===== config.mk =====
export PLATFORM = asap7
export DESIGN_NAME = param_unlock_fsm
export DESIGN_NICKNAME = d
export VERILOG_FILES = /design/src/rtl/param_unlock_fsm.sv
export SDC_FILE = /design/constraint.sdc
export NUM_CORES = 1
export LEC_CHECK = 0
export ABC_AREA = 1
export BUFFER_PORTS_ARGS = -buffer_cell BUFx2_ASAP7_75t_R
export CAP_MARGIN = 30
export CORE_MARGIN = 2
export CORE_UTILIZATION = 57
export CORNER = TC
export DETAILED_ROUTE_END_ITERATION = 12
export PLACE_DENSITY = 0.83
export REMOVE_ABC_BUFFERS = 1
export SETUP_SLACK_MARGIN = 20.0
export SLEW_MARGIN = 20
export SYNTH_ARGS = -nofsm -noshare
export SYNTH_HDL_FRONTEND = slang
export SYNTH_SLANG_ARGS = --single-unit

===== constraint.sdc =====
# times in ps, capacitances in fF
create_clock -name clk -period 360 [get_ports clk]
set_input_delay 36 -clock clk [delete_from_list [all_inputs] [get_ports clk]]
set_output_delay 36 -clock clk [all_outputs]
set_load 1 [all_outputs]

===== src/rtl/param_unlock_fsm.sv =====
// Serial password-unlock controller. A password of PWD_LEN bits arrives
// MSB first over a valid/ready bit stream and is compared with PASSWORD.
// The FSM has two states. COLLECT gathers frames of PWD_LEN bits. LOCKOUT
// is entered after MAX_TRIES consecutive wrong entries and lasts a fixed time.
// A partial entry that stays idle too long is discarded.
module param_unlock_fsm #(
  parameter int                 PWD_LEN        = 4,
  parameter logic [PWD_LEN-1:0] PASSWORD       = 4'b1011,
  parameter int                 MAX_TRIES      = 3,
  parameter int                 LOCKOUT_CYCLES = 16,
  parameter int                 TIMEOUT_CYCLES = 8
) (
  input  logic                             clk,
  input  logic                             reset,
  input  logic                             serial_valid,
  input  logic                             serial_data,
  output logic                             serial_ready,
  output logic                             unlock,
  output logic                             pwd_incorrect,
  output logic                             locked_out,
  output logic                             entry_timeout,
  output logic [$clog2(MAX_TRIES+1)-1:0]   fail_count
);

  localparam int CNT_W  = $clog2(PWD_LEN);
  localparam int FAIL_W = $clog2(MAX_TRIES + 1);
  localparam int LOCK_W = $clog2(LOCKOUT_CYCLES + 1);
  localparam int IDLE_W = (TIMEOUT_CYCLES > 0) ? $clog2(TIMEOUT_CYCLES + 1) : 1;

  localparam logic [CNT_W-1:0]  LAST_BIT   = CNT_W'(PWD_LEN - 1);
  localparam logic [FAIL_W-1:0] LAST_TRY   = FAIL_W'(MAX_TRIES - 1);
  localparam logic [FAIL_W-1:0] ALL_TRIES  = FAIL_W'(MAX_TRIES);
  localparam logic [LOCK_W-1:0] LOCK_LOAD  = LOCK_W'(LOCKOUT_CYCLES - 1);
  localparam logic [IDLE_W-1:0] IDLE_LAST  = (TIMEOUT_CYCLES > 0) ? IDLE_W'(TIMEOUT_CYCLES - 1) : '0;
  localparam bit                TIMEOUT_EN = (TIMEOUT_CYCLES > 0);

  typedef enum logic {
    COLLECT = 1'b0,
    LOCKOUT = 1'b1
  } state_e;

  state_e              state_q, state_d;
  logic [PWD_LEN-2:0]  shift_q, shift_d;
  logic [CNT_W-1:0]    bit_cnt_q, bit_cnt_d;
  logic [FAIL_W-1:0]   fail_q, fail_d;
  logic [LOCK_W-1:0]   lock_q, lock_d;
  logic [IDLE_W-1:0]   idle_q, idle_d;
  logic                timeout_q, timeout_d;
  logic [PWD_LEN-1:0]  shifted;
  logic                accept;

  assign serial_ready  = (state_q == COLLECT) & reset;
  assign accept        = serial_valid & serial_ready;
  assign shifted       = {shift_q, serial_data};
  assign locked_out    = (state_q == LOCKOUT);
  assign entry_timeout = timeout_q;
  assign fail_count    = fail_q;

  // State register: reset throws away any partial entry, count or lockout.
  always_ff @(posedge clk or negedge reset) begin
    if (!reset) begin
      state_q   <= COLLECT;
      shift_q   <= '0;
      bit_cnt_q <= '0;
      fail_q    <= '0;
      lock_q    <= '0;
      idle_q    <= '0;
      timeout_q <= 1'b0;
    end else begin
      state_q   <= state_d;
      shift_q   <= shift_d;
      bit_cnt_q <= bit_cnt_d;
      fail_q    <= fail_d;
      lock_q    <= lock_d;
      idle_q    <= idle_d;
      timeout_q <= timeout_d;
    end
  end

  // Next-state logic and Mealy verdict pulses. The final bit is judged in
  // its own cycle because it is combined with the stored shift contents.
  always_comb begin
    state_d       = state_q;
    shift_d       = shift_q;
    bit_cnt_d     = bit_cnt_q;
    fail_d        = fail_q;
    lock_d        = lock_q;
    idle_d        = idle_q;
    timeout_d     = 1'b0;
    unlock        = 1'b0;
    pwd_incorrect = 1'b0;

    case (state_q)
      COLLECT: begin
        if (accept) begin
          idle_d = '0;
          if (bit_cnt_q == LAST_BIT) begin
            bit_cnt_d = '0;
            shift_d   = '0;
            if (shifted == PASSWORD) begin
              unlock = 1'b1;
              fail_d = '0;
            end else begin
              pwd_incorrect = 1'b1;
              if (fail_q == LAST_TRY) begin
                fail_d  = ALL_TRIES;
                lock_d  = LOCK_LOAD;
                state_d = LOCKOUT;
              end else begin
                fail_d = fail_q + 1'b1;
              end
            end
          end else begin
            shift_d   = shifted[PWD_LEN-2:0];
            bit_cnt_d = bit_cnt_q + 1'b1;
          end
        end else if (TIMEOUT_EN && (bit_cnt_q != '0)) begin
          if (idle_q == IDLE_LAST) begin
            bit_cnt_d = '0;
            shift_d   = '0;
            idle_d    = '0;
            timeout_d = 1'b1;
          end else begin
            idle_d = idle_q + 1'b1;
          end
        end
      end

      LOCKOUT: begin
        if (lock_q == '0) begin
          state_d   = COLLECT;
          fail_d    = '0;
          bit_cnt_d = '0;
          shift_d   = '0;
          idle_d    = '0;
        end else begin
          lock_d = lock_q - 1'b1;
        end
      end

      default: state_d = COLLECT;
    endcase
  end

endmodule


# Word level (Yosys, flattened, before mapping)
# Index checks and enable logic that the tools add are counted.
# totals
reg_bits	18
input_bits	4
# classes
n_addsub	4
n_eq_ne	12
n_mux	46
bitwise	3
reduce_logical	6
# op_table
cell	count
two-way mux 5 bit	5
two-way mux 2 bit	9
two-way mux 1 bit	17
two-way mux 4 bit	4
two-way mux 3 bit	5
case mux 5 bit (2 select lines)	1
case mux 2 bit (2 select lines)	2
case mux 4 bit (2 select lines)	1
inequality test 2 x 1 -> 1 bit, second input constant	3
inequality test 2 bit, second input constant	3
inequality test 3 x 2 -> 1 bit, second input constant	2
case mux 3 bit (2 select lines)	1
AND reduction 3 bit	2
logical NOT 5 bit	1
AND reduction 5 bit	1
subtractor 5 x 1 -> 5 bit, second input constant	1
adder 2 x 1 -> 2 bit, second input constant	2
adder 4 x 1 -> 4 bit, second input constant	1
== test 2 bit, second input constant	2
== test 4 x 3 -> 1 bit, second input constant	1
== test 4 bit, second input constant	1
bitwise AND 1 bit	2
case mux 1 bit (2 select lines)	1
AND reduction 2 bit	1
2 further kinds	2

# Depth between registers and ports, before layout
# depth
word_depth	6
mapped_depth	7
mapped_depth_nobuf	7

# Least setup slack after synthesis
# OpenSTA, ideal clock, no wires.
# synth_path
path_kind	register -> register
start	register lock_q[1]
end	register bit_cnt_q[0]
setup_time_ps	28.2
arrival_ps	224.7
required_ps	331.8
setup_slack_ps	107.1
path_stages_with_launch	6
n_path_buf	0
synth_period_minus_slack_ps	252.9
cell_sequence	DFFASRHQNx1 > NAND3x2 > NOR2x1 > AOI21x1 > NOR2x2 > OAI21x1
# synth_via
elab_chain_cells	3
# synth_lines
element	line	text
from (decl)	46	logic [LOCK_W-1:0] lock_q, lock_d;
from (signal assigned)	74	lock_q <= lock_d;
logical NOT 5 bit	130	if (lock_q == '0) begin
inequality test 2 x 1 -> 1 bit (no line)	n/a	
AND reduction 3 bit (no line)	n/a	
to (signal assigned)	72	bit_cnt_q <= bit_cnt_d;
to (decl)	44	logic [CNT_W-1:0] bit_cnt_q, bit_cnt_d;
# No other way between the ends.
# A chain may end at the register's enable or synchronous reset.

# Final worst setup path
# layout_path
start	register state_q (netlist: locked_out)
end	output port unlock
# layout_via
elab_chain_cells	5
# layout_lines
element	line	text
from (decl)	42	state_e state_q, state_d;
from (signal assigned)	70	state_q <= state_d;
inverter 1 bit	n/a	
bitwise AND 1 bit	52	assign serial_ready = (state_q == COLLECT) & reset;
bitwise AND 1 bit	53	assign accept = serial_valid & serial_ready;
two-way mux 1 bit	95	if (accept) begin
two-way mux 1 bit *	93	case (state_q)
to (decl)	18	output logic unlock,
# Every way passes the cells marked *; elsewhere a longest branch is shown, timed or not.

==> results.toml <==
[final_layout]
areaGrowthSynthToFinish_pct = 17.8
fin_nets = 158
most-common-layout-cells = "DFFASRHQNx1, TIEHIx1, INVx1, NAND2x1"
instances_no_fill = 190
antenna_cells = 0
drive_gt1_share_pct = 23.7

[worst_setup_path]
crit_required_ps = 324
critPathMaxFanout = 5
critPathLaunch = "locked_out"
r2r_start = "lock_q[2]"
ff2ff_path_depth = 5
arrival_ps = 254
critPathKind = "reg -> out"
start_kind = "flip-flop"
rrSetupSlack_ps = 90
crit_path_end_kind = "output pin"
r2r-end = "shift_q[0]"

[logic_synthesis]
yosysSeqAreaShare_pct = 40.6
ys_types = 23
synth_area_um2 = 16.8
synth-seq-cells = 18
syn_avg_cell_area_um2 = 0.141
ys_warn_count = 1
syn_inst = 119

[place]
place.gp.congestion = 0.523
port_buffers = 10
dp.cells = 183
post-place-ws_ps = 89.3
dp_hpwl_um = 207

[clock_network]
htreeDepth = 1
path_clk_slew_ps = 29
cts_sinks = 18
postCtsResizedCells = 0
cts_tree = "done"
cts_root_buffer = "BUFx2"
cts_buffer_depth = 2
cts_inserted_buffers = 3
clk_latency_ps = 45

[route]
drt_wl_total_um = 258
drc = 0
viasPerCell = 5.59
drt-m2-wl_um = 89
antenna_left = 0
routed-wl-m4_um = 27
drtIter0Drc = 28
avgRoutedWirePerCell_um = 1.36
top_layer = "M5"
drt_pass1_iterations = 3
via_count = 1063
m3_length_um = 133

[floorplanning]
dieArea_um2 = 88.9
num_rows = 19
io_pins = 11
initial_core_util_pct = 61.2
coreArea_um2 = 27.4
fp.dieW_um = 9.43
dieHeight_um = 9.43

[timing]
slew_headroom_pct = 67.0
layout_setup_ws_ps = 70.3
final-hold-violation-count = 0
period_needed_ps = 290
setup_tns_ps = 0
whs_ps = 9.05
clock-skew-final_ps = 3.38
worstMarginPinSlew_ps = 106
setup-violations-final = 0
maxSlewViolCount = 0
fin_crit_sh_pct = 80.5
max_freq_ghz = 3.45
grt_setup_unrepaired = "no"

[min_path]
min_path_type = "in -> reg"
min-delay-start = "serial_data"
whs_path_depth = 3
hold_path_end = "shift_q[0]"

[grt]
grt_pass1_vias = 1012
grt_pass1_wl_um = 440
gr-total-overflow = 0
track_usage_pct = 3.86
grt_max_degree = 22

[pwr]
peakVddDrop_mv = 7.01
p_per_area_nw_per_um2 = 13800
p_leak_nw = 13.1

[status]
status = "completed"

[job]
maxCapViolCount = 0
==> logic make-up after synthesis <==
logic type                after synthesis  synth area share [%]
and+or+nand+nor                        54                  33.9
AOI/OAI and AO/OA                      25                  17.4
buffers and inverters                  19                  5.82
DFF                                    18                  40.6
xor gates and xnor gates                2                  1.91
other                                   1                 0.260
==> flip-flops by register name (all words and copies together) (netlist names) <==
| name | flops |
|---|---|
| entry_timeout | 1 |
| fail_count | 2 |
| idle_q | 4 |
| lock_q | 5 |
| shift_q | 3 |
| bit_cnt_q | 2 |
| locked_out | 1 |
==> report_power, final <==
group | switching [mW] | leakage, nW | total (mW) | internal [mW]
registers | 0.0268 | 2.80 | 0.104 | 0.0771
logic | 0.0815 | 10.1 | 0.142 | 0.0606
clock network | 0.0174 | 0.205 | 0.0261 | 0.00871
total | 0.126 | 13.1 | 0.272 | 0.146
==> how the worst max path moves through the flow <==
stage,end,slack (ps),depth (start not counted)
floorplan,bit_cnt_q[0],105,5
global placement,unlock,89,5
detailed placement,unlock,89,5
CTS,unlock,32,5
global route,unlock,56,5
finish,unlock,70,5
==> worst max-delay path, stage by stage (launching register included) <==
cell,delay (ps)
DFFASRHQNx1,82
NAND3x1,37
NOR2x2,25
INVx1,25
NOR2x1,14
BUFx2,23
==> per-stage QoR <==
| step | instance area (um^2) | utilization [%] | power (mW) |
|---|---|---|---|
| 2_1_floorplan | 17.4 | - | 0.229 |
| 3_3_place_gp | 19.2 | 70.1 | 0.245 |
| 3_5_place_dp | 19.2 | 70.1 | 0.247 |
| 4_1_cts | 19.5 | 71.2 | 0.273 |
| 5_1_grt | 19.8 | 72.1 | 0.284 |
| 6_report | 19.8 | 72.1 | 0.272 |
==> synthesized netlist by cell type <==
library cell / instances / area (um^2)
NAND2x1: 16 / 1.40
NAND3x2: 1 / 0.292
NOR2x2: 3 / 0.437
AO21x1: 1 / 0.0875
INVx1: 17 / 0.744
OAI21x1: 7 / 0.816
OA21x2: 4 / 0.408
AO21x2: 1 / 0.102
OR4x1: 1 / 0.102
DFFASRHQNx1: 18 / 6.82
AOI21x1: 8 / 0.933
TIEHIx1: 1 / 0.0437
OR2x2: 1 / 0.0875
INVx4: 1 / 0.0875
NOR3x1: 2 / 0.321
NAND3x1: 6 / 0.962
XOR2x2: 1 / 0.160
BUFx6f: 1 / 0.146
OAI22x1: 4 / 0.583
AND3x1: 4 / 0.350
AND2x2: 6 / 0.525
XNOR2x2: 1 / 0.160
NOR2x1: 14 / 1.22
==> routing by layer <==
layer  vias to the layer above  GRT usage, %
M7                           -             0
M6                           0             0
M5                           0          1.53
M1                         428             -
M4                           8          2.02
M3                          48          7.51
M2                         579          7.77
==> final cells by class <==
class / count / area (um^2)
clock buffer: 3 / 0.219
fill: 150 / 7.64
inverter: 18 / 0.831
multi-input combinational: 81 / 8.95
sequential: 18 / 6.82
tap: 38 / 1.11
tie: 18 / 0.787
timing repair buffer: 14 / 1.06
==> timing repair <==
item                                    4_1_cts  5_1_grt
hold buffers                                  1        0
endpoints found under the setup margin        0        1
setup buffers                                 0        3
endpoints found under the hold margin        18        0
Power figures use the tool's default switching activity.
